`src/rtl/o_delay_ctrl_pkg.sv`:
```
// Shared types and helpers for the O_DELAY tap-control sequencer.
package o_delay_ctrl_pkg;

  localparam int unsigned TAP_W   = 6;
  localparam int unsigned TAP_MAX = 63;
  localparam int unsigned STEP_W  = 7;

  typedef enum logic [2:0] {
    IDLE,
    LOAD_PULSE,
    LOAD_WAIT,
    CMP,
    ADJ_PULSE,
    ADJ_WAIT,
    CHECK
  } state_t;

  // Adjust direction toward the target: 1 = increment.
  function automatic logic next_dir(input logic [TAP_W-1:0] target,
                                    input logic [TAP_W-1:0] tap);
    return target > tap;
  endfunction

endpackage

```
`src/rtl/o_delay_pulse_timer.sv`:
```
// One-cycle pulse generator followed by a SETTLE-1 cycle wait and a done strobe.
// Shared by the load and adjust paths; sel_load routes the pulse.
module o_delay_pulse_timer #(
  parameter int unsigned SETTLE = 3
) (
  input  logic clk,
  input  logic rst_n,
  input  logic start,
  input  logic sel_load,
  output logic load_pulse,
  output logic adj_pulse,
  output logic done
);

  logic [3:0] cnt;
  logic       active;

  // Pulse is asserted the cycle after start; cnt holds SETTLE-1 during the
  // pulse and reaches zero on the last wait cycle.
  assign done = active && !(load_pulse || adj_pulse) && (cnt == '0);

  // Pulse outputs and wait counter.
  always_ff @(posedge clk or negedge rst_n) begin
    if (!rst_n) begin
      load_pulse <= 1'b0;
      adj_pulse  <= 1'b0;
      active     <= 1'b0;
      cnt        <= '0;
    end else begin
      load_pulse <= start && sel_load;
      adj_pulse  <= start && !sel_load;
      if (start) begin
        active <= 1'b1;
        cnt    <= 4'(SETTLE - 1);
      end else if (done) begin
        active <= 1'b0;
      end else if (active && (cnt != '0)) begin
        cnt <= cnt - 4'd1;
      end
    end
  end

endmodule

```
`src/rtl/o_delay_tap_ctrl.sv`:
```
// Sequencer that walks an O_DELAY tap to a requested value using DLY_LOAD and
// spaced DLY_ADJ pulses, verifying the readback after every step.
module o_delay_tap_ctrl
  import o_delay_ctrl_pkg::*;
#(
  parameter int unsigned DELAY     = 0,
  parameter int unsigned SETTLE    = 3,
  parameter int unsigned MAX_STEPS = 64
) (
  input  logic              CLK_IN,
  input  logic              RST,
  input  logic              REQ_VALID,
  output logic              REQ_READY,
  input  logic              REQ_LOAD,
  input  logic [TAP_W-1:0]  REQ_TAP,
  output logic              DONE,
  output logic              ERROR,
  output logic              BUSY,
  output logic              DLY_LOAD,
  output logic              DLY_ADJ,
  output logic              DLY_INCDEC,
  input  logic [TAP_W-1:0]  DLY_TAP_VALUE,
  output logic [STEP_W-1:0] STEP_CNT
);

  if (SETTLE < 3 || SETTLE > 15) begin : g_bad_settle
    $error("o_delay_tap_ctrl: SETTLE must be within 3..15");
  end

  state_t            state, next_state;
  logic [TAP_W-1:0]  target, prev_tap, check_tap;
  logic              accept, tap_eq, load_ok, step_ok, steps_exhausted;
  logic              tmr_start, tmr_sel, tmr_done;
  logic              ready_d, busy_d, done_d, err_d, incdec_d;
  logic [STEP_W-1:0] step_d;

  assign accept          = REQ_VALID && REQ_READY;
  assign tap_eq          = (DLY_TAP_VALUE == target);
  assign load_ok         = (DLY_TAP_VALUE == TAP_W'(DELAY));
  assign check_tap       = DLY_INCDEC ? prev_tap + TAP_W'(1) : prev_tap - TAP_W'(1);
  assign step_ok         = (DLY_TAP_VALUE == check_tap);
  assign steps_exhausted = (STEP_CNT == STEP_W'(MAX_STEPS));

  // Pulse states last one cycle, so entering one is a clean timer start.
  assign tmr_start = (next_state == LOAD_PULSE) || (next_state == ADJ_PULSE);
  assign tmr_sel   = (next_state == LOAD_PULSE);

  o_delay_pulse_timer #(
    .SETTLE(SETTLE)
  ) u_timer (
    .clk       (CLK_IN),
    .rst_n     (RST),
    .start     (tmr_start),
    .sel_load  (tmr_sel),
    .load_pulse(DLY_LOAD),
    .adj_pulse (DLY_ADJ),
    .done      (tmr_done)
  );

  // State register.
  always_ff @(posedge CLK_IN or negedge RST) begin
    if (!RST) state <= IDLE;
    else      state <= next_state;
  end

  // Next-state decision.
  always_comb begin
    next_state = state;
    unique case (state)
      IDLE:       if (accept) next_state = REQ_LOAD ? LOAD_PULSE : CMP;
      LOAD_PULSE: next_state = LOAD_WAIT;
      LOAD_WAIT:  if (tmr_done) next_state = load_ok ? CMP : IDLE;
      CMP: begin
        if (tap_eq || steps_exhausted) next_state = IDLE;
        else                           next_state = ADJ_PULSE;
      end
      ADJ_PULSE:  next_state = ADJ_WAIT;
      ADJ_WAIT:   if (tmr_done) next_state = CHECK;
      CHECK:      next_state = step_ok ? CMP : IDLE;
      default:    next_state = IDLE;
    endcase
  end

  // Next values of the registered status outputs, derived from the transition.
  always_comb begin
    ready_d  = (next_state == IDLE);
    busy_d   = (next_state != IDLE);
    done_d   = (state == CMP) && tap_eq;
    incdec_d = DLY_INCDEC;
    step_d   = STEP_CNT;
    err_d    = ERROR;
    if (accept) begin
      err_d  = 1'b0;
      step_d = '0;
    end
    if ((state == LOAD_WAIT && tmr_done && !load_ok) ||
        (state == CMP && !tap_eq && steps_exhausted) ||
        (state == CHECK && !step_ok))
      err_d = 1'b1;
    if (state == CMP && next_state == ADJ_PULSE) begin
      incdec_d = next_dir(target, DLY_TAP_VALUE);
      if (STEP_CNT != '1) step_d = STEP_CNT + STEP_W'(1);
    end
  end

  // Registered status outputs.
  always_ff @(posedge CLK_IN or negedge RST) begin
    if (!RST) begin
      REQ_READY  <= 1'b0;
      BUSY       <= 1'b0;
      DONE       <= 1'b0;
      ERROR      <= 1'b0;
      DLY_INCDEC <= 1'b0;
      STEP_CNT   <= '0;
    end else begin
      REQ_READY  <= ready_d;
      BUSY       <= busy_d;
      DONE       <= done_d;
      ERROR      <= err_d;
      DLY_INCDEC <= incdec_d;
      STEP_CNT   <= step_d;
    end
  end

  // Request target and the tap seen before each adjust pulse.
  always_ff @(posedge CLK_IN or negedge RST) begin
    if (!RST) begin
      target   <= '0;
      prev_tap <= '0;
    end else begin
      if (accept)        target   <= REQ_TAP;
      if (state == CMP)  prev_tap <= DLY_TAP_VALUE;
    end
  end

endmodule

```
`config.mk`:
```
export PLATFORM = ihp-sg13g2
export DESIGN_NAME = o_delay_tap_ctrl
export DESIGN_NICKNAME = d
export VERILOG_FILES = /design/src/rtl/o_delay_ctrl_pkg.sv /design/src/rtl/o_delay_pulse_timer.sv /design/src/rtl/o_delay_tap_ctrl.sv
export SDC_FILE = /design/constraint.sdc
export NUM_CORES = 1
export LEC_CHECK = 0
export BUFFER_PORTS_ARGS = -buffer_cell sg13g2_buf_2
export CELL_PAD_IN_SITES_DETAIL_PLACEMENT = 0
export CELL_PAD_IN_SITES_GLOBAL_PLACEMENT = 1
export CORE_UTILIZATION = 28
export DETAILED_ROUTE_END_ITERATION = 12
export HOLD_SLACK_MARGIN = 0.08
export PLACE_DENSITY = 0.58
export SLEW_MARGIN = 20
export SYNTH_ARGS = -nofsm -noshare
export SYNTH_HDL_FRONTEND = slang
export SYNTH_SLANG_ARGS = --single-unit
```
`constraint.sdc`:
```
create_clock -name CLK_IN -period 1.7 [get_ports CLK_IN]
set_input_delay 0.085 -clock CLK_IN [delete_from_list [all_inputs] [get_ports CLK_IN]]
set_output_delay 0.085 -clock CLK_IN [all_outputs]
set_load 0.05 [all_outputs]
```
# ---- Word level (Yosys, flattened, before mapping)
# Index checks and enable logic that the tools add are counted.
dict set report totals {
  register_bits 34
  latch_bits 0
  mem_bits_rw 0
  mem_bits_ro 0
  n_memories 0
}
dict set report op_classes {
  addsub 4
  mul 0
  n_div 0
  order_cmp 1
  eq_ne 13
  shifts 0
  muxes 19
  bitwise_logic 0
  n_reduce_logical 33
}
# op count
set ops {}
lappend ops {{2-to-1 mux 7 bit} 3}
lappend ops {{case mux 3 bit (7 select lines)} 1}
lappend ops {{logical AND 1 bit} 13}
lappend ops {{== test 3 bit (second input constant)} 4}
lappend ops {{== test 6 bit} 2}
lappend ops {{2-to-1 mux 3 bit} 4}
lappend ops {{2-to-1 mux 4 bit} 3}
lappend ops {{adder 7 x 1 -> 7 bit (second input constant)} 1}
lappend ops {{== test 7 bit (second input constant)} 1}
lappend ops {{inequality test 7 bit (second input constant)} 1}
lappend ops {{adder 6 x 1 -> 6 bit (second input constant)} 1}
lappend ops {{== test 3 x 1 -> 1 bit (second input constant)} 2}
lappend ops {{== test 3 x 2 -> 1 bit (second input constant)} 2}
lappend ops {{> comparator 6 bit} 1}
lappend ops {{logical NOT 3 bit} 2}
lappend ops {{logical NOT 6 bit} 1}
lappend ops {{2-to-1 mux 2 bit} 3}
lappend ops {{2-to-1 mux 6 bit} 1}
lappend ops {{nonzero test 2 bit} 3}
lappend ops {{subtractor 6 x 1 -> 6 bit (second input constant)} 1}
lappend ops {{logical NOT 1 bit} 5}
lappend ops {{logical OR 1 bit} 5}
lappend ops {{logical NOT 4 bit} 1}
lappend ops {{2-to-1 mux 1 bit} 4}
lappend ops {{other kinds (5)} 5}

# ---- Logic depth before layout (Yosys ltp)
# Gate-level depths: netlist (run 1).
dict set report depth {
  word_depth 10
  depth_mapped 8
  ltp_nobuf 8
}

# ---- By module
# Synthesis (run 1) repeated with hierarchy kept, for this count alone.
dict set report unflattened {
  cells_unflattened 206
  hier_area_um2 3512.5
}
# mod instances cells_per_inst area_per_inst_um2 seq_area_each_um2
set by_module_without_submodules {}
lappend by_module_without_submodules {o_delay_tap_ctrl 1 177 2948.2 1322.7}
lappend by_module_without_submodules {o_delay_pulse_timer 1 29 564.3 342.9}

# ---- Worst setup path after synthesis (run 1)
# No wires, ideal clock.
dict set report synth_path {
  path_kind {reg-to-reg}
  start {register DLY_INCDEC}
  end {register BUSY}
  setup_ns 0.116
  arrival_time_ns 1.173
  setup_slack_ns 0.411
  stages_incl_launch_ff 7
  n_path_buf 0
  path_cell_list {dfrbpq_1 -> or4_1 -> mux2_1 -> xnor2_1 -> nand4_1 -> o21ai_1 -> or3_1}
}
dict set report synth_via {
  elab_chain_len 5
}
# item line_no
set synth_rtl {}
lappend synth_rtl {{start: declaration} o_delay_tap_ctrl.sv:21} ;# output logic DLY_INCDEC,
lappend synth_rtl {{start signal: assignment} o_delay_tap_ctrl.sv:120} ;# DLY_INCDEC <= incdec_d;
lappend synth_rtl {{2-to-1 mux 6 bit} o_delay_tap_ctrl.sv:40} ;# assign check_tap = DLY_INCDEC ? prev_tap + TAP_W'(1) : prev_tap - TAP_W'(1);
lappend synth_rtl {{== test 6 bit} o_delay_tap_ctrl.sv:41} ;# assign step_ok = (DLY_TAP_VALUE == check_tap);
lappend synth_rtl {{2-to-1 mux 2 bit} o_delay_tap_ctrl.sv:79} ;# CHECK: next_state = step_ok ? CMP : IDLE;
lappend synth_rtl {{case mux 3 bit (7 select lines)} o_delay_tap_ctrl.sv:69} ;# unique case (state)
lappend synth_rtl {{net next_state[1]} o_delay_tap_ctrl.sv:30} ;# state_t state, next_state;
lappend synth_rtl {{nonzero test 3 bit} o_delay_tap_ctrl.sv:87} ;# busy_d = (next_state != IDLE);
lappend synth_rtl {{net busy_d} o_delay_tap_ctrl.sv:34} ;# logic ready_d, busy_d, done_d, err_d, incdec_d;
lappend synth_rtl {{end signal: assignment} o_delay_tap_ctrl.sv:117} ;# BUSY <= busy_d;
lappend synth_rtl {{end: declaration} o_delay_tap_ctrl.sv:18} ;# output logic BUSY,
# The timed path passes the listed nets, and every way through them passes these cells.
# A chain may end at the register's enable or synchronous reset.

# ---- Worst setup path in the final report (run 1)
dict set report layout_path {
  start {input DLY_TAP_VALUE[1]}
  end {register STEP_CNT[2]}
}
dict set report layout_via {
  elab_chain_len 7
}
# item line_no
set layout_rtl {}
lappend layout_rtl {{start: declaration} o_delay_tap_ctrl.sv:22} ;# input logic [TAP_W-1:0] DLY_TAP_VALUE,
lappend layout_rtl {{logical NOT 6 bit or == test 6 bit (tied branches)} {o_delay_tap_ctrl.sv:39, o_delay_tap_ctrl.sv:38}}
lappend layout_rtl {{2-to-1 mux 2 bit or logical OR 1 bit (tied branches)} {o_delay_tap_ctrl.sv:72, o_delay_tap_ctrl.sv:74}}
lappend layout_rtl {{2-to-1 mux 3 bit, on equally long branches} {o_delay_tap_ctrl.sv:72, o_delay_tap_ctrl.sv:74}}
lappend layout_rtl {{case mux 3 bit (7 select lines) *} o_delay_tap_ctrl.sv:69}
lappend layout_rtl {{== test 3 bit *} o_delay_tap_ctrl.sv:100} ;# if (state == CMP && next_state == ADJ_PULSE) begin
lappend layout_rtl {{logical AND 1 bit *} o_delay_tap_ctrl.sv:100}
lappend layout_rtl {{2-to-1 mux 7 bit *} o_delay_tap_ctrl.sv:100}
lappend layout_rtl {{net step_d[2]} o_delay_tap_ctrl.sv:35} ;# logic [STEP_W-1:0] step_d;
lappend layout_rtl {{end signal: assignment} o_delay_tap_ctrl.sv:121} ;# STEP_CNT <= step_d;
lappend layout_rtl {{end: declaration} o_delay_tap_ctrl.sv:23} ;# output logic [STEP_W-1:0] STEP_CNT
# Mark *: on every way through the listed nets, which the timed path passes. The rest lies on a longest branch.

==> results of run 1 <==
## critical path, stage by stage
cell           delay (ps)
dlygate4sd3_1         360
buf_2                 100
xor2_1                110
nor4_2                190
a21oi_2               150
nand2_2               100
inv_4                  60
a22oi_1               210
a21o_1                130
a21o_1                100
## flip-flops by register name (all words and copies together) (netlist names)
name and flops:
BUSY 1, ERROR 1, u_timer.load_pulse 1, u_timer.active 1, prev_tap 6, u_timer.adj_pulse 1
u_timer.cnt 4, DONE 1, DLY_INCDEC 1, STEP_CNT 7, target 6, state 3
REQ_READY 1
## report_power, final
| group | internal [µW] | switching [µW] | total (µW) |
|---|---|---|---|
| clock | 204 | 196 | 401 |
| combinational | 470 | 557 | 1030 |
| sequential | 1490 | 172 | 1660 |
| total | 2160 | 925 | 3090 |
## layer usage
metal / wire, µm / part of all wire, % / track usage (%)
Metal2: 3360 / 55 / 11.0
Metal3: 2670 / 44 / 6.79
Metal4: 76 / 1.2 / 0
Metal5: 0 / 0 / 0
## metrics by stage
stage | instance area, µm² | std cells | worst slack [ps] | util [%]
final | 3980 | 254 | 216 | 34.4
after global routing | 3980 | 254 | 99.7 | 34.4
after CTS | 3980 | 254 | 195 | 34.4
after detailed placement | 3690 | 231 | 291 | 31.9
after global placement | 3690 | 231 | 312 | 31.9
after floorplan | 3370 | 194 | 411 | -
## Yosys cell counts (all sizes together)
library cell,instances
buf,3
and3,3
nor3,9
dfrbpq,34
a21oi,9
o21ai,11
or2,1
nand4,4
nand2b,7
xnor2,7
and2,2
nand3b,2
or3,2
or4,2
nor4,7
nor2,17
nand2,17
xor2,7
nor2b,10
inv,10
mux2,14
a221oi,2
nand3,3
and4,2
a21o,3
a22oi,6
## final cells by class
type                    count  area, µm²  share of cell area [%]
inverters                  10       59.9                    1.50
repair buffers             48        475                    11.9
multi-input cells         147       1620                    40.7
clock buffers               9        131                    3.28
clock inverters             6       32.7                   0.820
flip-flops and latches     34       1670                    41.8
## path summary, 6_finish.rpt
kind	end	slack (ps)	start
worst max-delay path	STEP_CNT[2]$_DFF_PN0_	220	DLY_TAP_VALUE[1]
worst min-delay path	prev_tap[3]$_DFFE_PN0P_	100	DLY_TAP_VALUE[3]
worst max register to register	STEP_CNT[2]$_DFF_PN0_	310	target[5]$_DFFE_PN0P_
worst min register to register	u_timer.cnt[0]$_DFFE_PN0P_	310	u_timer.cnt[0]$_DFFE_PN0P_
max in group asynchronous	u_timer.adj_pulse$_DFF_PN0_	790	RST
min in group asynchronous	target[0]$_DFFE_PN0P_	440	RST
## logic make-up (layout without fill, tap and decap cells)
logic type,Yosys count,in the layout,synth area share [%]
XOR/XNOR,14,14,6.03
AO/OA/AOI/OAI,31,31,9.47
buffers and inverters,13,73,2.53
flip-flops,34,34,49.4
AND/OR/NAND/NOR,88,88,25.0
multiplexers,14,14,7.54
==> reports/metrics.cfg, run 1 <==
[power_and_ir_drop]
p_per_area_mw_per_mm2 = 775
p_leak_uw = 0.488
power_uw = 3090
ir_drop_v = 0.00318

[placement]
gp_congestion = 0.467
dp_hpwl_um = 4630
port-buffer-count = 29

[clock_network]
clockRootBuffer = buf_4
htree_levels = 3
cts_sinks = 34
path_clk_slew_ps = 40
cts_buffers = 9
hold_buffers = 8
clockBufferDepth = 2
cts.repair.resized = 0
clock_latency_ps = 220
cts_tree = built
postCtsSetupBuffers = 0

[grt]
grt_pass1_wl_um = 10100
first_global_vias = 1689
grt_max_degree = 9
globalRouteOverflowTotal = 0
grt_use_total_pct = 4.31
antenna_found_initial = 0

[finish]
final_common_cell = dfrbpq_1
antenna_cells = 0
nNetsFinal = 266
most-common-layout-cells = dfrbpq_1 (34), buf_2 (30), nor2_1 (17)
drive_gt1_share_pct = 18.5
area_delta_synth_final_pct = 18.2
nFillCells = 785

[yosys]
synth_area_leaders = dfrbpq_1 (49%), mux2_1 (7.5%), nor2_1 (3.7%)
synth_cell_types = 33
syn-num-nets = 210
synth_seq_area_share_pct = 49.4
avgSynthCellArea_um2 = 17.4
ys_ff_latch = 34
syn_area_mm2 = 0.00337
yosysTopAreaCellShare_pct = 49.4
synth_area_leader_cell = dfrbpq_1
yosysWarnings = 1
syn_inst = 194

[sta]
post-route-period-util_pct = 87.3
slew_viol_final = 0
hold_slack_ps = 98.0
rsz0062_at_grt = no
timing.final.crit_period_ps = 1480
hold_violations = 0
worst_pin_slew_ps = 332
final-setup-viol-count = 0
max_freq_mhz = 674
tns_ps = 0
drv_fanout = 0
max_slew_margin_pct = 86.8
fin_skew_ps = 3.25

[routing]
drt-total-wl_um = 6110
drc_errors = 0
wl_per_cell_um = 24.0
vias = 1505
drt_iter0_markers = 86
ant_nets = 0
post_drt_via_cell_ratio = 5.93
drtPass1Iterations = 4

[setup_path]
startpoint_type = input pin
reg2regPathDepth = 8
cp_max_fo = 8
path_class = input pin to register
end_kind = register
cp.required_ps = 1810
arrival_ps = 1590

[run]
cap_violations = 0

[min_path]
hold_depth = 2
hold_path_class = input pin to register

[floorplanning]
row_count = 28
die-area_mm2 = 0.0209
ios = 30
core_area_mm2 = 0.0116
initial_core_util_pct = 29.1
fp.dieH_um = 145
taps = 0
die_w_um = 145

[run_status]
run_status = completed

No activity file was read; power rests on OpenSTA's default activity.
==> run 2: changes to the inputs <==
--- a/config.mk
+++ b/config.mk
@@ -8,6 +8,7 @@
 export BUFFER_PORTS_ARGS = -buffer_cell sg13g2_buf_2
 export CELL_PAD_IN_SITES_DETAIL_PLACEMENT = 0
 export CELL_PAD_IN_SITES_GLOBAL_PLACEMENT = 1
+export CORE_MARGIN = 20
 export CORE_UTILIZATION = 28
 export DETAILED_ROUTE_END_ITERATION = 12
 export HOLD_SLACK_MARGIN = 0.08
@@ -15,4 +16,5 @@
 export SLEW_MARGIN = 20
 export SYNTH_ARGS = -nofsm -noshare
 export SYNTH_HDL_FRONTEND = slang
+export SYNTH_HIERARCHICAL = 1
 export SYNTH_SLANG_ARGS = --single-unit
==> reports/metrics.cfg, run 2 <==
[run_status]
run_status = completed  ; unchanged

[placement]
port-buffer-count = 29  ; unchanged
dp_hpwl_um = 4910  ; was 4630 µm
dp_slack_ps = 82.0  ; was 291 ps
gp_congestion = 0.492  ; was 0.467

[yosys]
ys_ff_latch = 34  ; unchanged
yosysTopAreaCellShare_pct = 47.4  ; was 49.4%
syn-num-nets = 222  ; was 210
syn_inst = 206  ; was 194
synth_common_cells = dfrbpq_1 (34), o21ai_1 (20), nand2b_1 (16)  ; was dfrbpq_1 (34), nor2_1 (17), nand2_1 (15)
synth_comb_area_leader = simple AND/OR/NAND/NOR gates  ; unchanged
synth_seq_area_share_pct = 47.4  ; was 49.4%
synth_ff_type = dfrbpq_1  ; unchanged
synth_area_leaders = dfrbpq_1 (47%), o21ai_1 (5.2%), nand2b_1 (4.1%)  ; was dfrbpq_1 (49%), mux2_1 (7.5%), nor2_1 (3.7%)
synth_compound_area_share_pct = 10.6  ; was 9.47%
avgSynthCellArea_um2 = 17.1  ; was 17.4 µm²
yosysWarnings = 4  ; was 1
synthSimpleGateAreaFrac_pct = 25.6  ; was 25.0%
synth-xor-area-share_pct = 6.20  ; was 6.03%
synth_cell_types = 34  ; was 33
synth_area_leader_cell = dfrbpq_1  ; unchanged
synth_most_common_cell = dfrbpq_1  ; unchanged
muxShareOfSynthArea_pct = 7.59  ; was 7.54%
syn_area_mm2 = 0.00351  ; was 0.00337 mm²

[setup_path]
startpoint_type = register  ; was input pin
end_kind = register  ; unchanged
worstSetupEndpoint = u_timer/adj_pulse$_DFF_PN0_  ; was STEP_CNT[2]$_DFF_PN0_
crit_path_start = u_timer/cnt[0]$_DFFE_PN0P_  ; was DLY_TAP_VALUE[1]
reg2regPathDepth = 10  ; was 8
cp_max_fo = 7  ; was 8
path_class = register to register  ; was input pin to register
r2r_start = u_timer/cnt[0]$_DFFE_PN0P_  ; was target[5]$_DFFE_PN0P_
r2r_end = u_timer/adj_pulse$_DFF_PN0_  ; was STEP_CNT[2]$_DFF_PN0_
cp.required_ps = 1810  ; about the same
arrival_ps = 1650  ; was 1590 ps
rrSetupSlack_ps = 160  ; was 310 ps

[clock_network]
htree_levels = 3  ; unchanged
cts_buffers = 9  ; unchanged
clock_latency_ps = 230  ; was 220 ps
cts_sinks = 34  ; unchanged
clockBufferDepth = 2  ; unchanged
clockRootBuffer = buf_4  ; unchanged
cts_tree = built  ; unchanged
path_clk_slew_ps = 40  ; about the same

[floorplanning]
ios = 30  ; unchanged
die_w_um = 152  ; was 145 µm
initial_core_util_pct = 29.7  ; was 29.1%
fp.dieH_um = 152  ; was 145 µm
taps = 0  ; unchanged
die-area_mm2 = 0.0231  ; was 0.0209 mm²
row_count = 28  ; unchanged
core_area_mm2 = 0.0118  ; was 0.0116 mm²

[grt]
globalRouteOverflowTotal = 0  ; unchanged
grt_busiest_layer = Metal2  ; unchanged
gr-usage-metal3_pct = 6.32  ; was 6.79%
grt_pass1_wl_um = 10400  ; was 10100 µm
grt_max_degree = 9  ; unchanged
first_global_vias = 1657  ; was 1689
grt_use_total_pct = 4.03  ; was 4.31%
gr-usage-metal2_pct = 10.3  ; was 11.0%
antenna_found_initial = 0  ; unchanged
grtUsagemetal4_pct = 0  ; unchanged

[finish]
nNetsFinal = 279  ; was 266
nFillCells = 778  ; was 785
antenna_cells = 0  ; unchanged
drive_gt1_share_pct = 19.5  ; was 18.5%
multiInputGateArea_mm2 = 0.00176  ; was 0.00162 mm²
top_regs = STEP_CNT (7), prev_tap (6), target (6)  ; unchanged
top_register = STEP_CNT  ; unchanged
largest_reg_flops = 7  ; unchanged
area_delta_synth_final_pct = 17.6  ; was 18.2%
most-common-layout-cells = dfrbpq_1 (34), buf_2 (31), o21ai_1 (20)  ; was dfrbpq_1 (34), buf_2 (30), nor2_1 (17)
ff_latch_area_mm2 = 0.00167  ; unchanged
final_common_cell = dfrbpq_1  ; unchanged
final_core_util_pct = 34.9  ; was 34.4%

[min_path]
hold_depth = 2  ; unchanged
hold_path_class = input pin to register  ; unchanged

[sta]
worst_slack_ps = 160  ; was 216 ps
post-route-period-util_pct = 90.6  ; was 87.3%
hold_slack_ps = 114  ; was 98.0 ps
timing.final.crit_period_ps = 1540  ; was 1480 ps
max_slew_margin_pct = 82.0  ; was 86.8%
drv_fanout = 0  ; unchanged
max_freq_mhz = 650  ; was 674 MHz
worst_pin_slew_ps = 453  ; was 332 ps
hold_violations = 0  ; unchanged
final-setup-viol-count = 0  ; unchanged
fin_skew_ps = 6.39  ; was 3.25 ps
slew_viol_final = 0  ; unchanged

[routing]
vias = 1614  ; was 1505
drtPass1Iterations = 4  ; unchanged
drt-total-wl_um = 6510  ; was 6110 µm
drc_errors = 0  ; unchanged
post_drt_via_cell_ratio = 6.04  ; was 5.93
ant_nets = 0  ; unchanged
wl_per_cell_um = 24.4  ; was 24.0 µm
drt_iter0_markers = 83  ; was 86

[power_and_ir_drop]
swShare_pct = 28.7  ; was 29.9%
ir_drop_v = 0.00740  ; was 0.00318 V
p_int_uw = 2180  ; was 2160 µW
p_clk_share_pct = 13.2  ; was 13.0%
p_leak_uw = 0.500  ; was 0.488 µW
power.switching_uw = 875  ; was 925 µW
pwr-share-comb_pct = 33.9  ; was 33.3%
p_per_area_mw_per_mm2 = 739  ; was 775 mW/mm²
p_seq_share_pct = 52.9  ; was 53.8%

[run]
cap_violations = 0  ; unchanged

[run 2: changes by cell type after synthesis, moves of 3 or more]
| cell | change |
|---|---|
| nand3_1 | +3 |
| and4_1 | +3 |
| mux2_1 | -8 |
| mux2_2 | +6 |
| o21ai_1 | +9 |
| buf_1 | +4 |
| nor2_1 | -11 |
| nand2b_1 | +9 |
[run 2: cell families after synthesis]
kind of cell,Yosys count
buffers and inverters,15
muxes,13
xor gates and xnor gates,15
AOI/OAI and AO/OA,37
DFF,34
and+or+nand+nor,92
[run 2: repair_timing]
| item | 4_1_cts | 5_1_grt |
|---|---|---|
| hold endpoints to repair | 6 | 1 |
| setup buffers | 0 | 1 |
| resized for setup | 0 | 0 |
| hold buffers | 6 | 1 |
| endpoints found under the setup margin | 0 | 7 |
[run 2: cell type report]
class	instances	share of cell area [%]
clock inverter	6	0.791
sequential	34	40.3
multi-input combinational	157	42.5
clock buffer	9	3.16
timing repair buffer	51	11.9
inverter	10	1.32
[run 2: power by group through the flow]
| stage | sequential, µW | clock, µW | combinational (µW) |
|---|---|---|---|
| 2_1_floorplan | 1690 | 0 | 703 |
| 3_3_place_gp | 1640 | 0 | 1030 |
| 3_5_place_dp | 1630 | 0 | 1020 |
| 4_1_cts | 1620 | 415 | 1040 |
| 5_1_grt | 1650 | 449 | 1140 |
| 6_report | 1620 | 402 | 1030 |
[run 2: metal layers]
| layer | wire (µm) | part of all wire (%) | up-vias |
|---|---|---|---|
| Metal3 | 2840 | 44 | 14 |
| Metal5 | 0 | 0 | - |
| Metal4 | 45 | 0.69 | 2 |
| Metal2 | 3630 | 56 | 722 |
| Metal1 | - | - | 876 |
[run 2: worst min path at each step]
| stage | end | slack, ps | start |
|---|---|---|---|
| 2_1_floorplan | BUSY$_DFF_PN0_ | 180 | RST |
| 3_3_place_gp | target[5]$_DFFE_PN0P_ | 280 | REQ_TAP[5] |
| 3_5_place_dp | target[4]$_DFFE_PN0P_ | 280 | REQ_TAP[4] |
| 4_1_cts | target[5]$_DFFE_PN0P_ | 80 | RST |
| 5_1_grt | prev_tap[3]$_DFFE_PN0P_ | 100 | DLY_TAP_VALUE[3] |
| 6_report | prev_tap[0]$_DFFE_PN0P_ | 110 | DLY_TAP_VALUE[0] |
[run 2: metrics by stage]
| stage | TNS, ps | power (µW) | std cells | instance area, µm² |
|---|---|---|---|---|
| 2_1_floorplan | 0 | 2390 | 206 | 3510 |
| 3_3_place_gp | 0 | 2660 | 244 | 3840 |
| 3_5_place_dp | 0 | 2660 | 244 | 3840 |
| 4_1_cts | 0 | 3070 | 265 | 4100 |
| 5_1_grt | -23.0 | 3240 | 267 | 4130 |
| 6_report | 0 | 3050 | 267 | 4130 |
[run 2: worst max-delay path, cell delays in order, from the launching register on]
cell	delay [ps]
dfrbpq_1	190
nand2b_2	150
nor3_2	100
nor2b_1	150
inv_1	60
nor4_1	140
a21o_1	190
nand2b_1	90
o21ai_1	110
buf_2	140
nor2b_1	100
==> run 3: changes to the inputs <==
--- a/config.mk
+++ b/config.mk
@@ -9,10 +9,11 @@
 export CELL_PAD_IN_SITES_DETAIL_PLACEMENT = 0
 export CELL_PAD_IN_SITES_GLOBAL_PLACEMENT = 1
 export CORE_MARGIN = 20
-export CORE_UTILIZATION = 28
+export CORE_UTILIZATION = 46
 export DETAILED_ROUTE_END_ITERATION = 12
 export HOLD_SLACK_MARGIN = 0.08
-export PLACE_DENSITY = 0.58
+export PLACE_DENSITY = 0.86
+export RECOVER_POWER = 50
 export SLEW_MARGIN = 20
 export SYNTH_ARGS = -nofsm -noshare
 export SYNTH_HDL_FRONTEND = slang
==> reports/metrics.cfg, run 3 (synthesis gave the netlist of run 2 again) <==
[finish]
top_regs = STEP_CNT (7), prev_tap (6), target (6)  ; unchanged
final_common_cell = dfrbpq_1  ; unchanged
largest_reg_flops = 7  ; unchanged
top_register = STEP_CNT  ; unchanged
drive_gt1_share_pct = 14.0  ; was 19.5%
most-common-layout-cells = dfrbpq_1 (34), buf_1 (26), o21ai_1 (20)  ; was dfrbpq_1 (34), buf_2 (31), o21ai_1 (20)
antenna_cells = 0  ; unchanged
nNetsFinal = 277  ; was 279
instances_no_fill = 265  ; was 267
nFillCells = 397  ; was 778
area_delta_synth_final_pct = 16.4  ; was 17.6%
final_core_util_pct = 56.6  ; was 34.9%

[floorplanning]
die_w_um = 127  ; was 152 µm
taps = 0  ; unchanged
row_count = 22  ; was 28
initial_core_util_pct = 48.6  ; was 29.7%
core_area_mm2 = 0.00722  ; was 0.0118 mm²
ios = 30  ; unchanged
die-area_mm2 = 0.0162  ; was 0.0231 mm²
fp.dieH_um = 127  ; was 152 µm

[setup_path]
path_class = register to register  ; unchanged
slowest_delay_ps = 190  ; about the same
reg2regPathDepth = 10  ; unchanged
slowest_stage = a21o_1  ; was dfrbpq_1
cp_max_fo = 7  ; unchanged
arrival_ps = 1630  ; was 1650 ps
cp_common_cell = nor2b_1  ; unchanged
end_kind = register  ; unchanged
startpoint_type = register  ; unchanged
cp.required_ps = 1800  ; was 1810 ps
path_cells = nand2b_2 -> nor3_2 -> nor2b_1 -> inv_1 -> nor4_1 -> a21o_1 -> nand2b_1 -> o21ai_1 -> buf_2 -> nor2b_1  ; unchanged

[power_and_ir_drop]
power.switching_uw = 873  ; was 875 µW
pwr-share-comb_pct = 33.4  ; was 33.9%
p_int_uw = 2160  ; was 2180 µW
swShare_pct = 28.8  ; was 28.7%
ir_drop_v = 0.00640  ; was 0.00740 V
p_seq_share_pct = 53.6  ; was 52.9%
p_per_area_mw_per_mm2 = 742  ; was 739 mW/mm²
p_clk_share_pct = 13.0  ; was 13.2%
p_leak_uw = 0.217  ; was 0.500 µW

[sta]
max_freq_mhz = 655  ; was 650 MHz
worst_slack_ps = 173  ; was 160 ps
final-setup-viol-count = 0  ; unchanged
hold_violations = 0  ; unchanged
timing.final.crit_period_ps = 1530  ; was 1540 ps
rsz0062_at_grt = no
worst_pin_slew_ps = 414  ; was 453 ps
max_slew_margin_pct = 83.5  ; was 82.0%
tns_ps = 0  ; unchanged
slew_viol_final = 0  ; unchanged
fin_skew_ps = 4.81  ; was 6.39 ps
drv_fanout = 0  ; unchanged
post-route-period-util_pct = 89.8  ; was 90.6%

[clock_network]
cts_tree = built  ; unchanged
cts_sinks = 34  ; unchanged
htree_levels = 3  ; unchanged
cts_buffers = 9  ; unchanged
path_clk_slew_ps = 40  ; about the same
clockRootBuffer = buf_4  ; unchanged
clock_latency_ps = 220  ; was 230 ps
clockBufferDepth = 2  ; unchanged
cts.repair.resized = 0  ; unchanged

[placement]
gp_congestion = 0.490  ; was 0.492
dp_slack_ps = 107  ; was 82.0 ps
port-buffer-count = 29  ; unchanged
dp_hpwl_um = 4640  ; was 4910 µm
dp.cells = 242  ; was 244

[grt]
grt_use_total_pct = 5.65  ; was 4.03%
gr-usage-metal2_pct = 15.3  ; was 10.3%
grt_pass1_wl_um = 10100  ; was 10400 µm
grt_busiest_layer = Metal2  ; unchanged
antenna_found_initial = 0  ; unchanged
globalRouteOverflowTotal = 0  ; unchanged
first_global_vias = 1661  ; was 1657
grtUsagemetal4_pct = 0  ; unchanged
gr-usage-metal3_pct = 8.22  ; was 6.32%
grt_max_degree = 9  ; unchanged

[routing]
drt-total-wl_um = 6110  ; was 6510 µm
wl_per_cell_um = 23.1  ; was 24.4 µm
ant_nets = 0  ; unchanged
drt_iter0_markers = 72  ; was 83
vias = 1576  ; was 1614
drc_errors = 0  ; unchanged
post_drt_via_cell_ratio = 5.95  ; was 6.04
drtPass1Iterations = 4  ; unchanged

[min_path]
hold_depth = 2  ; unchanged
hold_path_class = input pin to register  ; unchanged

[run_status]
run_status = completed  ; unchanged

[run]
cap_violations = 0  ; unchanged

run 3: changes by cell type in the layout (fill, tap and decap cells not counted), sizes merged:
cell	delta
buf	-2
run 3: final timing paths:
path	startpoint	end	slack [ps]
worst min register to register	u_timer/cnt[3]$_DFFE_PN0P_	u_timer/cnt[3]$_DFFE_PN0P_	330
max in group asynchronous	RST	target[0]$_DFFE_PN0P_	660
min in group asynchronous	RST	BUSY$_DFF_PN0_	490
worst min-delay path	DLY_TAP_VALUE[3]	prev_tap[3]$_DFFE_PN0P_	120
worst max-delay path	u_timer/cnt[0]$_DFFE_PN0P_	u_timer/adj_pulse$_DFF_PN0_	170
worst max register to register	u_timer/cnt[0]$_DFFE_PN0P_	u_timer/adj_pulse$_DFF_PN0_	170
run 3: power by group through the flow:
stage / sequential, µW / combinational (µW) / clock, µW
after floorplan: 1690 / 703 / 0
after global placement: 1630 / 987 / 0
after detailed placement: 1640 / 1010 / 0
after CTS: 1630 / 1020 / 412
after global routing: 1650 / 1110 / 444
final: 1630 / 1010 / 395
run 3: area by class of cell:
class                   instances  area (µm²)  area share (%)
clock inverters                 6        32.7           0.799
clock buffers                   9         131            3.20
inverters                      10        54.4            1.33
repair buffers                 49         448            11.0
multi-input cells             157        1760            43.0
flip-flops and latches         34        1670            40.7
run 3: layer usage:
layer | routed length [µm] | part of all wire (%)
Metal2 | 3590 | 59
Metal3 | 2450 | 40
Metal4 | 70 | 1.1
Metal5 | 0 | 0
run 3: repair_timing:
item | 4_1_cts | 5_1_grt
setup endpoints to repair | 0 | 6
hold buffers | 7 | 0
endpoints found under the hold margin | 10 | 0
setup buffers | 0 | 1
run 3: metrics by stage:
step | instance area [µm²] | power, µW | hold WS, ps
3_5_place_dp | 3830 | 2650 | 278
4_1_cts | 4110 | 3060 | 103
5_1_grt | 4090 | 3210 | 95.7
2_1_floorplan | 3510 | 2390 | 182
3_3_place_gp | 3830 | 2620 | 276
6_report | 4090 | 3030 | 125
run 3: worst max-delay path: cells and delay by family, from the launching register on:
kind / cells / cell delay, ps
buffers and inverters: 2 / 190
flip-flops: 1 / 180
AO/OA/AOI/OAI: 2 / 290
AND/OR/NAND/NOR: 6 / 740
